**src/rtl/y86_pkg.sv**
```systemverilog
// Shared Y86 constants: instruction codes, status codes and sequencer state encoding.
// The BREAK state exists only when PC_BREAKPOINT_EN is defined.
package y86_pkg;

  localparam logic [3:0] I_HALT   = 4'h0;
  localparam logic [3:0] I_NOP    = 4'h1;
  localparam logic [3:0] I_RRMOVQ = 4'h2;
  localparam logic [3:0] I_IRMOVQ = 4'h3;
  localparam logic [3:0] I_RMMOVQ = 4'h4;
  localparam logic [3:0] I_MRMOVQ = 4'h5;
  localparam logic [3:0] I_OPQ    = 4'h6;
  localparam logic [3:0] I_JXX    = 4'h7;
  localparam logic [3:0] I_CALL   = 4'h8;
  localparam logic [3:0] I_RET    = 4'h9;
  localparam logic [3:0] I_PUSHQ  = 4'hA;
  localparam logic [3:0] I_POPQ   = 4'hB;

  typedef enum logic [2:0] {
    StatAok = 3'd1,
    StatHlt = 3'd2,
    StatAdr = 3'd3,
    StatIns = 3'd4
  } stat_e;

  typedef enum logic [1:0] {
    StRun,
    StHalt,
    StFault
`ifdef PC_BREAKPOINT_EN
    , StBreak
`endif
  } seq_state_e;

endpackage

```
**src/rtl/next_pc_sel.sv**
```systemverilog
// Combinational next-PC mux: call/taken jump -> valC, ret -> valM, else valP.
module next_pc_sel
  import y86_pkg::*;
(
  input  logic [3:0]  icode,
  input  logic        cnd,
  input  logic [63:0] valC,
  input  logic [63:0] valP,
  input  logic [63:0] valM,
  output logic [63:0] new_pc
);

  always_comb begin
    new_pc = valP;
    if (icode == I_CALL || (icode == I_JXX && cnd)) begin
      new_pc = valC;
    end else if (icode == I_RET) begin
      new_pc = valM;
    end
  end

endmodule

```
**src/rtl/pc_sequencer.sv**
```systemverilog
// SEQ-stage PC/status owner with RUN/HALT/FAULT state machine, commit strobe and
// saturating cycle/retire counters. Define PC_BREAKPOINT_EN to add a BREAK state.
module pc_sequencer
  import y86_pkg::*;
#(
  parameter logic [63:0] RESET_PC = 64'h0,
  parameter int unsigned CNT_W    = 32
) (
  input  logic             clk,
  input  logic             rst,
  input  logic [3:0]       icode,
  input  logic             instr_valid,
  input  logic             imem_error,
  input  logic             cnd,
  input  logic [63:0]      valC,
  input  logic [63:0]      valP,
  input  logic [63:0]      valM,
  input  logic             dmem_error,
  input  logic             stall_in,
  output logic [63:0]      PC,
  output logic [2:0]       stat,
  output logic             commit,
  output logic [CNT_W-1:0] cycle_cnt,
  output logic [CNT_W-1:0] instr_cnt
`ifdef PC_BREAKPOINT_EN
  ,
  input  logic             bp_en,
  input  logic [63:0]      bp_addr,
  input  logic             resume,
  output logic             at_break
`endif
);

  seq_state_e       r_state;
  stat_e            r_stat;
  logic [63:0]      r_pc;
  logic [CNT_W-1:0] r_cycle_cnt;
  logic [CNT_W-1:0] r_instr_cnt;
  logic [63:0]      w_next_pc;
  logic             w_bp_hit;

  next_pc_sel u_next_pc_sel (
    .icode  (icode),
    .cnd    (cnd),
    .valC   (valC),
    .valP   (valP),
    .valM   (valM),
    .new_pc (w_next_pc)
  );

`ifdef PC_BREAKPOINT_EN
  logic r_skip;
  assign w_bp_hit = bp_en && (r_pc == bp_addr) && !r_skip;
  assign at_break = (r_state == StBreak);
`else
  assign w_bp_hit = 1'b0;
`endif

  // Reset forces commit low immediately, before any clock edge.
  assign commit = !rst && (r_state == StRun) && !stall_in && !w_bp_hit && !imem_error &&
                  !dmem_error && instr_valid && (icode != I_HALT);

  always_ff @(posedge clk or posedge rst) begin
    if (rst) begin
      r_state     <= StRun;
      r_stat      <= StatAok;
      r_pc        <= RESET_PC;
      r_cycle_cnt <= '0;
      r_instr_cnt <= '0;
`ifdef PC_BREAKPOINT_EN
      r_skip      <= 1'b0;
`endif
    end else begin
      case (r_state)
        StRun: begin
          if (!(&r_cycle_cnt)) r_cycle_cnt <= r_cycle_cnt + 1'b1;
          if (stall_in) begin
            r_state <= StRun;
`ifdef PC_BREAKPOINT_EN
          end else if (w_bp_hit) begin
            r_state <= StBreak;
`endif
          end else if (imem_error || dmem_error) begin
            r_state <= StFault;
            r_stat  <= StatAdr;
          end else if (!instr_valid) begin
            r_state <= StFault;
            r_stat  <= StatIns;
          end else begin
            // Halt retires but leaves PC at the halt address.
            if (icode == I_HALT) begin
              r_state <= StHalt;
              r_stat  <= StatHlt;
            end else begin
              r_pc <= w_next_pc;
            end
            if (!(&r_instr_cnt)) r_instr_cnt <= r_instr_cnt + 1'b1;
`ifdef PC_BREAKPOINT_EN
            r_skip <= 1'b0;
`endif
          end
        end
`ifdef PC_BREAKPOINT_EN
        StBreak: begin
          if (resume) begin
            r_state <= StRun;
            r_skip  <= 1'b1;
          end
        end
`endif
        default: r_state <= r_state;
      endcase
    end
  end

  assign PC        = r_pc;
  assign stat      = r_stat;
  assign cycle_cnt = r_cycle_cnt;
  assign instr_cnt = r_instr_cnt;

endmodule

```
**config.mk**
```make
export PLATFORM = asap7
export DESIGN_NAME = pc_sequencer
export DESIGN_NICKNAME = d
export VERILOG_FILES = /design/src/rtl/y86_pkg.sv /design/src/rtl/next_pc_sel.sv /design/src/rtl/pc_sequencer.sv
export SDC_FILE = /design/constraint.sdc
export NUM_CORES = 1
export LEC_CHECK = 0
export BUFFER_PORTS_ARGS = -buffer_cell BUFx2_ASAP7_75t_R
export CAP_MARGIN = 40
export CELL_PAD_IN_SITES_DETAIL_PLACEMENT = 0
export CELL_PAD_IN_SITES_GLOBAL_PLACEMENT = 1
export CORE_MARGIN = 2
export CORE_UTILIZATION = 35
export CORNER = BC
export CTS_CLUSTER_SIZE = 30
export DETAILED_ROUTE_END_ITERATION = 16
export PLACE_DENSITY_LB_ADDON = 0.1
export SKIP_LAST_GASP = 1
export SLEW_MARGIN = 25
export SYNTH_ARGS = -nofsm -noshare
export SYNTH_HDL_FRONTEND = slang
export SYNTH_SLANG_ARGS = --single-unit
```
**constraint.sdc**
```tcl
# times in ps, capacitances in fF
create_clock -name clk -period 806 [get_ports clk]
set_input_delay 161.2 -clock clk [delete_from_list [all_inputs] [get_ports clk]]
set_output_delay 161.2 -clock clk [all_outputs]
set_load 1 [all_outputs]
```
# --- Yosys cells after proc, flatten, opt, wreduce, memory -nomap -nowiden ---
# Cells that the tools add are included.
totals:
  reg_bits: 133
classes:
  add_sub_neg: 2
  n_eq_ne: 5
  mux: 9
  bitwise_logic: 5
  n_reduce_logical: 23
ops:
  columns: ["op", "n"]
  rows:
  - ["64-bit 2-to-1 mux", 2]
  - ["32-bit by 1-bit adder with 32-bit output (second input constant)", 2]
  - ["32-bit AND reduction", 2]
  - ["5-bit AND reduction", 2]
  - ["3-bit 2-to-1 mux", 3]
  - ["4-bit == test (second input constant)", 2]
  - ["2-bit 2-to-1 mux", 4]
  - ["1-bit logical AND", 7]
  - ["1-bit inverter", 5]
  - ["4-bit by 3-bit == test with 1-bit output (second input constant)", 1]
  - ["1-bit zero test", 4]
  - ["4-bit zero test", 1]
  - ["4-bit by 1-bit inequality test with 1-bit output (second input constant)", 1]
  - ["2-bit AND reduction", 2]
  - ["4-bit nonzero test", 1]
  - ["3-bit by 1-bit inequality test with 1-bit output (second input constant)", 1]
  - ["3-bit AND reduction", 1]
  - ["2-bit zero test", 1]
  - ["1-bit logical OR", 2]

# --- Depth between registers and ports, before layout ---
# Gate-level depths: netlist (run 1).
depth:
  word_depth: 7
  depth_mapped: 7
  mapped_depth_nobuf: 5

# --- By module ---
# Synthesis (run 1) repeated with hierarchy kept, for this count alone.
unflattened:
  cells_unflattened: 927
  area_unflattened_um2: 126.088
modules_own_cells:
  columns: ["mod", "n_inst", "cells_per_inst", "area_each_um2", "seq_area_each_um2"]
  rows:
  - ["pc_sequencer", 1, 608, 93.210, 50.418]
  - ["next_pc_sel", 1, 319, 32.878, 0.000]

# --- Least setup slack after synthesis (run 1) ---
# No wires, ideal clock.
synth_path:
  path_kind: "input -> output"
  from: "input port rst"
  to: "output port commit"
  arrival_time_ps: 509.5
  required_time_ps: 644.8
  path_slack_ps: 135.3
  stages: 2
  path_cell_list: "INVx1 > AND3x1"
synth_between:
  elab_chain_len: 7
synth_rtl:
  columns: ["item", "line_no", "source"]
  rows:
  - ["start, declared", "pc_sequencer.sv:10", "input logic rst,"]
  - ["1-bit zero test (no line)", null, null]
  - ["1-bit logical AND (4 in a row)", "pc_sequencer.sv:60", "assign commit = !rst && (r_state == StRun) && !stall_in && !w_bp_hit && !imem_error &&"]
  - ["1-bit logical AND (2 in a row)", "pc_sequencer.sv:61", "!dmem_error && instr_valid && (icode != I_HALT);"]
  - ["end, declared", "pc_sequencer.sv:22", "output logic commit,"]
# No other way between the ends.

# --- Worst setup path after layout (run 1) ---
layout_path:
  from: "input port imem_error"
  to: "output port commit"
layout_between:
  elab_chain_len: 5
layout_rtl:
  columns: ["item", "line_no", "source"]
  rows:
  - ["start, declared", "pc_sequencer.sv:13", "input logic imem_error,"]
  - ["1-bit zero test", "pc_sequencer.sv:60", null]
  - ["1-bit logical AND (2 in a row)", "pc_sequencer.sv:60", null]
  - ["1-bit logical AND (2 in a row)", "pc_sequencer.sv:61", null]
# No other way between the ends.

==> impl_metrics.env, run 1 <==
export IMPL_vias=10000
export IMPL_nNetsFinal=1576
export IMPL_cts_htree_levels=4
export IMPL_portBuffers=334
export IMPL_post_cts_resized=0
export IMPL_remaining_drc_errors=0
export IMPL_num_antenna_cells=0
export IMPL_clock_latency_ps=64
export IMPL_overflow=0
export IMPL_hpwl_um=2950
export IMPL_floorplan_die_height_um=22.6
export IMPL_viasPerCell=6.60
export IMPL_drive_gt1_frac=0.360
export IMPL_dieWidth_um=22.6
export IMPL_syn2layout_area_growth_pct=31.8
export IMPL_cp_arrival_ps=268
export IMPL_cp_required_ps=645
export IMPL_drtIter0Drc=229
export IMPL_gp_congestion=0.573
export IMPL_dpl_instance_area_um2=153
export IMPL_rows=68
export IMPL_clock_fmax_mhz=2330
export IMPL_hp_class="reg -> reg"
export IMPL_critical_path_class="in -> out"
export IMPL_cts_buffer_depth=2
export IMPL_synthTopCellsByArea="DFFASRHQNx1 42%, AO21x1 14%, NOR2x1 6.5%"
export IMPL_final_hold_violation_count=0
export IMPL_fin_crit_sh=0.532
export IMPL_worst_slew_margin_rel=0.396
export IMPL_drt_m2_wl_um=1320
export IMPL_grt_pass1_wl_um=5550
export IMPL_synth_top_area_cell="DFFASRHQNx1"
export IMPL_fillCellCount=2005
export IMPL_firstDrtPassIters=4
export IMPL_outcome="completed"
export IMPL_syn_avg_cell_area_um2=0.129
export IMPL_grt_pass1_vias=9334
export IMPL_grtUsageTotal=0.0881
export IMPL_core_area_um2=340
export IMPL_initial_utilization=0.356
export IMPL_syn_area_um2=121
export IMPL_grt_setup_unrepaired="false"
export IMPL_die_area_um2=510
export IMPL_synthFlopType="DFFASRHQNx1"
export IMPL_yosysTopAreaCellShare=0.417
export IMPL_leakagePower_nw=97.5
export IMPL_startpoint_type="primary input"
export IMPL_slew_violations=0
export IMPL_finalSetupViolations=0
export IMPL_grt_max_degree=66
export IMPL_peakVddDrop_mv=1.35
export IMPL_wl_m3_um=1600
export IMPL_m4_length_um=521
export IMPL_numCtsBuffers=17
export IMPL_wirelength_um=3790
export IMPL_synth_most_common_cell="AO21x1"
export IMPL_fin_worst_skew_ps=4.35
export IMPL_power_density_nw_per_um2=3320
export IMPL_ys_types=28
export IMPL_design_area_um2=159
export IMPL_synth_commonest_cells="193 x AO21x1, 140 x INVx1, 133 x DFFASRHQNx1"
export IMPL_max_cap_violations=0
export IMPL_hold_buffers=0
export IMPL_num_io_pins=335
export IMPL_netlist_instances=935
export IMPL_seq_area_frac_synth=0.417
export IMPL_antenna_left=0
export IMPL_tns_ps=0
export IMPL_wl_per_cell_um=2.49
export IMPL_fin_crit_ps=429
export IMPL_yosysWarnings=1
export IMPL_clk_pin_slew_ps=11
export IMPL_ys_ff_latch=133
export IMPL_synthArstFlopShare=1.00
export IMPL_cp_end_kind="primary output"
export IMPL_tritoncts="built"
export IMPL_root_buffer="BUFx4"
export IMPL_cts_sink_count=133
export IMPL_worst_pin_slew_ps=193
export IMPL_critPathMaxFanout=7
export IMPL_post_cts_setup_buffer_count=0
## metrics by stage
step,utilization,instances,setup WS [ps],power [W],hold WS [ps]
after floorplan,-,1067,135,0.000236,37.0
after global placement,0.444,1480,327,0.000260,38.3
after detailed placement,0.450,1486,343,0.000262,38.5
after CTS,0.465,1517,376,0.000532,38.7
after global routing,0.469,1521,373,0.000546,40.0
final,0.469,1521,377,0.000529,38.2
## state kept, by name (all words and copies together) (netlist names)
register and count:
cycle_cnt 32, PC 64, r_state 2, stat 3
instr_cnt 32
## path summary, 6_finish.rpt
path                                               start                       end  slack [ps]  depth (start not counted)
worst max-delay path                          imem_error                    commit         377                          5
worst min-delay path                 stat[2]$_DFFE_PP0P_       stat[2]$_DFFE_PP0P_          38                          1
worst max register to register  cycle_cnt[1]$_DFFE_PP0P_  cycle_cnt[3]$_DFFE_PP0P_         541                          5
worst min register to register       stat[2]$_DFFE_PP0P_       stat[2]$_DFFE_PP0P_          38                          1
max in group asynchronous                            rst       stat[0]$_DFFE_PP1P_         590                          4
min in group asynchronous                            rst  cycle_cnt[9]$_DFFE_PP0P_         106                          2
## critical path, cell delays in order
cell and delay (ps):
BUFx2 14, NOR2x1 13, AND4x1 41, AND3x1 22, BUFx2 14
## power by group
| group | leakage, nW | total [W] | internal (W) | switching (W) |
|---|---|---|---|---|
| Combinational | 76.8 | 0.0000726 | 0.0000386 | 0.0000340 |
| Sequential | 16.0 | 0.000187 | 0.000187 | 0.000000125 |
| Clock | 4.76 | 0.000270 | 0.000166 | 0.000104 |
| Total | 97.5 | 0.000529 | 0.000391 | 0.000138 |
## cells in the final DEF, fill, tap and decap left out, drive strengths merged
| master | netlist | final |
|---|---|---|
| OA211 | 2 | 2 |
| BUF | 61 | 373 |
| NAND2 | 5 | 5 |
| XNOR2 | 50 | 50 |
| AO21 | 193 | 193 |
| INV | 140 | 146 |
| DFFASRHQN | 133 | 133 |
| OR2 | 8 | 8 |
| OAI21 | 5 | 5 |
| AND4 | 10 | 10 |
| AND5 | 4 | 4 |
| OA21 | 67 | 67 |
| AOI21 | 12 | 12 |
| OR5 | 17 | 17 |
| AND3 | 83 | 83 |
| AND2 | 7 | 7 |
| OR4 | 23 | 23 |
| OR3 | 20 | 20 |
| NOR2 | 90 | 90 |
| NOR3 | 3 | 3 |
| OA31 | 1 | 1 |
| TIEHI | 1 | 133 |
## cell type report
class                           count  area (um^2)  share of cell area
Tie cell                          133         5.82              0.0365
Clock inverter                      6        0.467             0.00293
Inverter                          140         6.15              0.0386
Multi-Input combinational cell    600         60.0               0.376
Tap cell                          136         3.97              0.0249
Clock buffer                       25         4.74              0.0297
Sequential cell                   133         50.4               0.316
Timing Repair Buffer              348         27.9               0.175
## routing by layer
layer,up-vias,share of wire,track usage
M1,3834,-,-
M2,5302,0.35,0.174
M6,0,0,0
M7,-,0,0
M3,675,0.42,0.155
M4,226,0.14,0.0601
M5,0,0.090,0.0502
## cells by family (layout without fill, tap and decap cells)
kind of cell / Yosys count / count (layout) / share of synthesized area
flip-flops: 133 / 133 / 0.417
AO/OA/AOI/OAI: 280 / 280 / 0.216
buffers and inverters: 201 / 519 / 0.0903
XOR/XNOR: 50 / 50 / 0.0695
AND/OR/NAND/NOR: 270 / 270 / 0.207
other: 1 / 133 / 0.000361
Note: power is estimated with default switching activity, not from simulation.
==> inputs of run 2 (changes only) <==
==> constraint.sdc (replaced) <==
# times in ps, capacitances in fF
create_clock -name clk -period 420 [get_ports clk]
set_input_delay 84 -clock clk [delete_from_list [all_inputs] [get_ports clk]]
set_output_delay 84 -clock clk [all_outputs]
set_load 1 [all_outputs]
==> run 2 against run 1 <==
Net effect: hold slack improved by 0.087 ps; sequential power increased by 92%; critical path depth decreased by 1; total power increased by 89%; clock skew decreased by 0.11 ps; setup slack got worse by 260 ps; non-clock buffer count increased by 2; register-to-register slack got worse by 390 ps; clock-buffer cell count decreased by 4.
==> impl_metrics.env, run 2 (synthesized netlist as in run 1, its figures left out) <==
export IMPL_outcome="completed"
export IMPL_wl_per_cell_um=2.48
export IMPL_wirelength_um=3770
export IMPL_place_ws_ps=122
export IMPL_startpoint_type="flop"
export IMPL_worst_pin_slew_ps=177
export IMPL_viasPerCell=6.55
export IMPL_cp_required_ps=336
export IMPL_gp_congestion=0.570
export IMPL_initial_utilization=0.356
export IMPL_cts_buffer_depth=2
export IMPL_path_cells="AND2x2 -> AND4x1 -> AND3x1 -> BUFx2"
export IMPL_layout_cells_non_filler=1523
export IMPL_path_buf_inv=1
export IMPL_num_antenna_cells=0
export IMPL_remaining_drc_errors=0
export IMPL_hpwl_um=2920
export IMPL_p_total_w=0.000999
export IMPL_die_area_um2=510
export IMPL_cts_htree_levels=4
export IMPL_post_cts_resized=0
export IMPL_slew_violations=0
export IMPL_min_path_cells=1
export IMPL_cp_startpoint="r_state[0]$_DFFE_PP0P_"
export IMPL_finalSetupViolations=0
export IMPL_num_io_pins=335
export IMPL_worst_slew_margin_rel=0.448
export IMPL_final_common_cell="BUFx2"
export IMPL_drtIter0Drc=180
export IMPL_clk_pin_slew_ps=13
export IMPL_critical_path_class="reg -> out"
export IMPL_portBuffers=334
export IMPL_grtUsageTotal=0.0876
export IMPL_firstDrtPassIters=4
export IMPL_min_delay_start="stat[2]$_DFFE_PP0P_"
export IMPL_hp_class="reg -> reg"
export IMPL_final_cell_mix="334 x BUFx2, 193 x AO21x1, 139 x INVx1"
export IMPL_root_buffer="BUFx4"
export IMPL_dieWidth_um=22.6
export IMPL_fin_worst_skew_ps=4.24
export IMPL_antenna_left=0
export IMPL_core_area_um2=340
export IMPL_crit_family="simple AND/OR/NAND/NOR gates"
export IMPL_cts_sink_count=133
export IMPL_fillCellCount=1963
export IMPL_setup_ws_ps=118
export IMPL_m4_length_um=581
export IMPL_rr_worst_depth=6
export IMPL_max_stage_delay_ps=50
export IMPL_fin_crit_ps=302
export IMPL_min_to="stat[2]$_DFFE_PP0P_"
export IMPL_drive_gt1_frac=0.361
export IMPL_worstReg2RegEnd="PC[62]$_DFFE_PP0P_"
export IMPL_final_hold_violation_count=0
export IMPL_dp_cells=1487
export IMPL_drt_m2_wl_um=1290
export IMPL_cp_slowest_cell="DFFASRHQNx1"
export IMPL_largest_reg_flops=64
export IMPL_nNetsFinal=1578
export IMPL_tritoncts="built"
export IMPL_grt_max_degree=73
export IMPL_clock_latency_ps=64
export IMPL_critPathMaxFanout=7
export IMPL_grt_pass1_vias=9276
export IMPL_floorplan_die_height_um=22.6
export IMPL_rows=68
export IMPL_max_cap_violations=0
export IMPL_wl_m3_um=1560
export IMPL_cp_end_kind="primary output"
export IMPL_clock_fmax_mhz=3310
export IMPL_r2r_slack_ps=150
export IMPL_hold_buffers=0
export IMPL_power_density_nw_per_um2=6300
export IMPL_grt_pass1_wl_um=5510
export IMPL_tns_ps=0
export IMPL_reg2reg_from="r_state[0]$_DFFE_PP0P_"
export IMPL_peakVddDrop_mv=2.21
export IMPL_overflow=0
export IMPL_numCtsBuffers=17
export IMPL_post_cts_setup_buffer_count=0
export IMPL_vias=9981
export IMPL_grt_setup_unrepaired="false"
export IMPL_syn2layout_area_growth_pct=31.1
export IMPL_fin_crit_sh=0.719
export IMPL_cp_arrival_ps=218
export IMPL_leakagePower_nw=96.9
-- run 2: cell count changes in the layout (fill, tap and decap cells not counted), moves of 2 or more --
cell / previous run / this run
BUFx16f: 10 / 6
BUFx2: 336 / 334
BUFx3: 4 / 8
INVx5: 0 / 2
INVx4: 2 / 5
BUFx6f: 0 / 2
-- run 2: routing by layer --
| metal | vias up | part of all wire | global-route usage |
|---|---|---|---|
| M3 | 623 | 0.41 | 0.148 |
| M4 | 219 | 0.15 | 0.0714 |
| M7 | - | 0 | 0 |
| M6 | 0 | 0 | 0 |
| M5 | 4 | 0.089 | 0.0468 |
| M1 | 3840 | - | - |
| M2 | 5295 | 0.34 | 0.171 |
-- run 2: worst reg2reg max path, delay by kind of cell, from the launching register on --
kind,cells,stage delay (ps)
flops,1,50
simple gates,4,119
compound gates,1,17
buf+inv,1,79
-- run 2: worst max path at each step --
stage | endpoint | depth (start not counted)
6_report | commit | 4
5_1_grt | commit | 4
2_1_floorplan | commit | 2
4_1_cts | commit | 4
3_3_place_gp | PC[30]$_DFFE_PP0P_ | 7
3_5_place_dp | PC[30]$_DFFE_PP0P_ | 7
-- run 2: layout make-up --
cell class | count | area, um^2 | share of cell area
inverters | 140 | 6.15 | 0.0388
multi-input cells | 600 | 60.0 | 0.378
clock inverters | 10 | 0.860 | 0.00542
clock buffers | 21 | 4.18 | 0.0264
flip-flops and latches | 133 | 50.4 | 0.318
well taps | 136 | 3.97 | 0.0250
repair buffers | 350 | 27.3 | 0.172
tie cells | 133 | 5.82 | 0.0367
-- run 2: stage by stage --
step / instance area (um^2) / hold WS [ps] / util
after floorplan: 127 / 37.0 / -
after global placement: 152 / 38.4 / 0.446
final: 159 / 38.3 / 0.466
after CTS: 157 / 37.0 / 0.462
after global routing: 159 / 36.9 / 0.466
after detailed placement: 152 / 38.5 / 0.447
-- run 2: where the power goes --
| part | switching [W] | total (W) | leakage (nW) | internal, W |
|---|---|---|---|---|
| sequential | 0.000000246 | 0.000359 | 16.0 | 0.000358 |
| clock | 0.000212 | 0.000504 | 4.60 | 0.000292 |
| combinational | 0.0000645 | 0.000136 | 76.3 | 0.0000713 |
==> inputs of run 3 (changes only) <==
==> constraint.sdc (replaced) <==
# times in ps, capacitances in fF
create_clock -name clk -period 280 [get_ports clk]
set_input_delay 56 -clock clk [delete_from_list [all_inputs] [get_ports clk]]
set_output_delay 56 -clock clk [all_outputs]
set_load 1 [all_outputs]
==> run 3 against run 2 <==
Net effect: non-clock buffer count grew 20; wire length barely moved; combinational power up 49%; critical path type unchanged; largest cell class unchanged; sequential cell count unchanged; die area did not move; critical endpoint unchanged.
==> impl_metrics.env, run 3 (synthesized netlist as in run 1, its figures left out) <==
export IMPL_final_cell_mix="336 x BUFx2, 193 x AO21x1, 139 x INVx1"
export IMPL_outcome="completed"
export IMPL_antenna_left=0
export IMPL_final_common_cell="BUFx2"
export IMPL_grtUsageTotal=0.0878
export IMPL_cts_htree_levels=4
export IMPL_p_sw_frac=0.278
export IMPL_finalSetupViolations=0
export IMPL_viasPerCell=6.51
export IMPL_p_sw_w=0.000410
export IMPL_dp_cells=1509
export IMPL_clock_latency_ps=64
export IMPL_critical_path_class="reg -> out"
export IMPL_drive_gt1_frac=0.370
export IMPL_peakVddDrop_mv=4.06
export IMPL_intPower_w=0.00107
export IMPL_fin_crit_sh=0.945
export IMPL_cp_slowest_cell="DFFASRHQNx1"
export IMPL_gp_congestion=0.571
export IMPL_fin_worst_skew_ps=3.81
export IMPL_largest_reg_flops=64
export IMPL_root_buffer="BUFx4"
export IMPL_wirelength_um=3770
export IMPL_dieWidth_um=22.6
export IMPL_clock_fmax_mhz=3780
export IMPL_cp_end_kind="primary output"
export IMPL_leakagePower_nw=97.5
export IMPL_final_hold_violation_count=0
export IMPL_worstReg2RegEnd="cycle_cnt[30]$_DFFE_PP0P_"
export IMPL_max_stage_delay_ps=47
export IMPL_cp_startpoint="r_state[1]$_DFFE_PP0P_"
export IMPL_wl_per_cell_um=2.44
export IMPL_post_cts_resized=0
export IMPL_numCtsBuffers=17
export IMPL_portBuffers=334
export IMPL_remaining_drc_errors=0
export IMPL_vias=10100
export IMPL_grt_pass1_vias=9553
export IMPL_combPwrFrac=0.137
export IMPL_cts_sink_count=133
export IMPL_seqPwrFrac=0.365
export IMPL_rows=68
export IMPL_nNetsFinal=1598
export IMPL_cts_buffer_depth=2
export IMPL_worst_slew_margin_rel=0.457
export IMPL_grt_max_degree=79
export IMPL_critPathMaxFanout=4
export IMPL_worst_pin_slew_ps=174
export IMPL_overflow=0
export IMPL_core_area_um2=340
export IMPL_grt_pass1_wl_um=5560
export IMPL_layout_cells_non_filler=1544
export IMPL_num_antenna_cells=0
export IMPL_hp_class="in -> async"
export IMPL_slew_violations=0
export IMPL_grt_setup_unrepaired="false"
export IMPL_clk_pin_slew_ps=12
export IMPL_initial_utilization=0.356
export IMPL_hold_buffers=0
export IMPL_p_clk_frac=0.498
export IMPL_tns_ps=0
export IMPL_cp_required_ps=224
export IMPL_hpwl_um=3060
export IMPL_startpoint_type="flop"
export IMPL_tritoncts="built"
export IMPL_path_cells="AND2x2 -> AND4x1 -> BUFx3 -> AND3x1 -> BUFx2"
export IMPL_firstDrtPassIters=4
export IMPL_rr_worst_depth=6
export IMPL_power_density_nw_per_um2=9260
export IMPL_syn2layout_area_growth_pct=31.7
export IMPL_max_cap_violations=0
export IMPL_die_area_um2=510
export IMPL_cp_arrival_ps=208
export IMPL_floorplan_die_height_um=22.6
export IMPL_reg2reg_from="cycle_cnt[1]$_DFFE_PP0P_"
export IMPL_drtIter0Drc=168
export IMPL_num_io_pins=335
export IMPL_fin_crit_ps=264
export IMPL_r2r_slack_ps=33
[run 3: changes by cell type in the layout (fill, tap and decap cells not counted)]
cell     previous run  this run
BUFx12              2         1
BUFx16f             6         1
BUFx3               8        26
BUFx6f              2         9
INVx4               5         0
INVx3               4         7
AND5x2              1         0
BUFx2             334       336
INVx5               2         4
AND5x1              3         4
[run 3: final cells by class]
class / count / area, um^2
timing repair buffer: 370 / 28.3
clock buffer: 22 / 4.10
tie: 133 / 5.82
inverter: 140 / 6.15
clock inverter: 10 / 0.846
multi-input combinational: 600 / 59.8
fill: 1988 / 181
sequential: 133 / 50.4
tap: 136 / 3.97
[run 3: critical path, delay by kind of cell (launching register included)]
family,cells,cell delay [ps]
simple gates,3,67
flops,1,47
buf+inv,2,30
[run 3: timing repair]
item,in CTS,in global routing
gates cloned,0,0
setup endpoints to repair,1,1
setup buffers,1,2
[run 3: per-layer routing]
| metal | track usage | routed length [um] | up-vias | part of all wire |
|---|---|---|---|---|
| M4 | 0.0674 | 566 | 206 | 0.15 |
| M2 | 0.174 | 1330 | 5339 | 0.35 |
| M3 | 0.154 | 1580 | 619 | 0.42 |
| M5 | 0.0423 | 297 | 2 | 0.079 |
| M6 | 0 | 0 | 0 | 0 |
| M1 | - | - | 3885 | - |
| M7 | 0 | 0 | - | 0 |
[run 3: power groups by stage]
| stage | clock network (W) | registers (W) | logic [W] |
|---|---|---|---|
| global route | 0.000770 | 0.000537 | 0.000213 |
| finish | 0.000736 | 0.000538 | 0.000202 |
| CTS | 0.000749 | 0.000538 | 0.000203 |
| floorplan | 0 | 0.000552 | 0.000121 |
| detailed placement | 0 | 0.000550 | 0.000203 |
| global placement | 0 | 0.000551 | 0.000201 |
[run 3: how the worst max path moves through the flow]
stage                                end  slack (ps)  cells past startpoint
6_report                          commit          16                      5
5_1_grt                           commit           4                      5
3_3_place_gp   cycle_cnt[28]$_DFFE_PP0P_          39                      6
3_5_place_dp   cycle_cnt[30]$_DFFE_PP0P_          38                      6
4_1_cts                           commit         0.8                      5
2_1_floorplan                     commit          32                      2
[run 3: stage by stage]
step	cell area (um^2)	hold WS [ps]	setup slack (ps)	power, W	util
floorplan	127	37.0	32.2	0.000673	-
global placement	154	38.3	39.0	0.000751	0.452
detailed placement	154	38.8	37.8	0.000754	0.453
CTS	159	8.70	0.821	0.00149	0.468
global route	159	8.49	4.36	0.00152	0.469
finish	159	11.7	15.5	0.00148	0.469
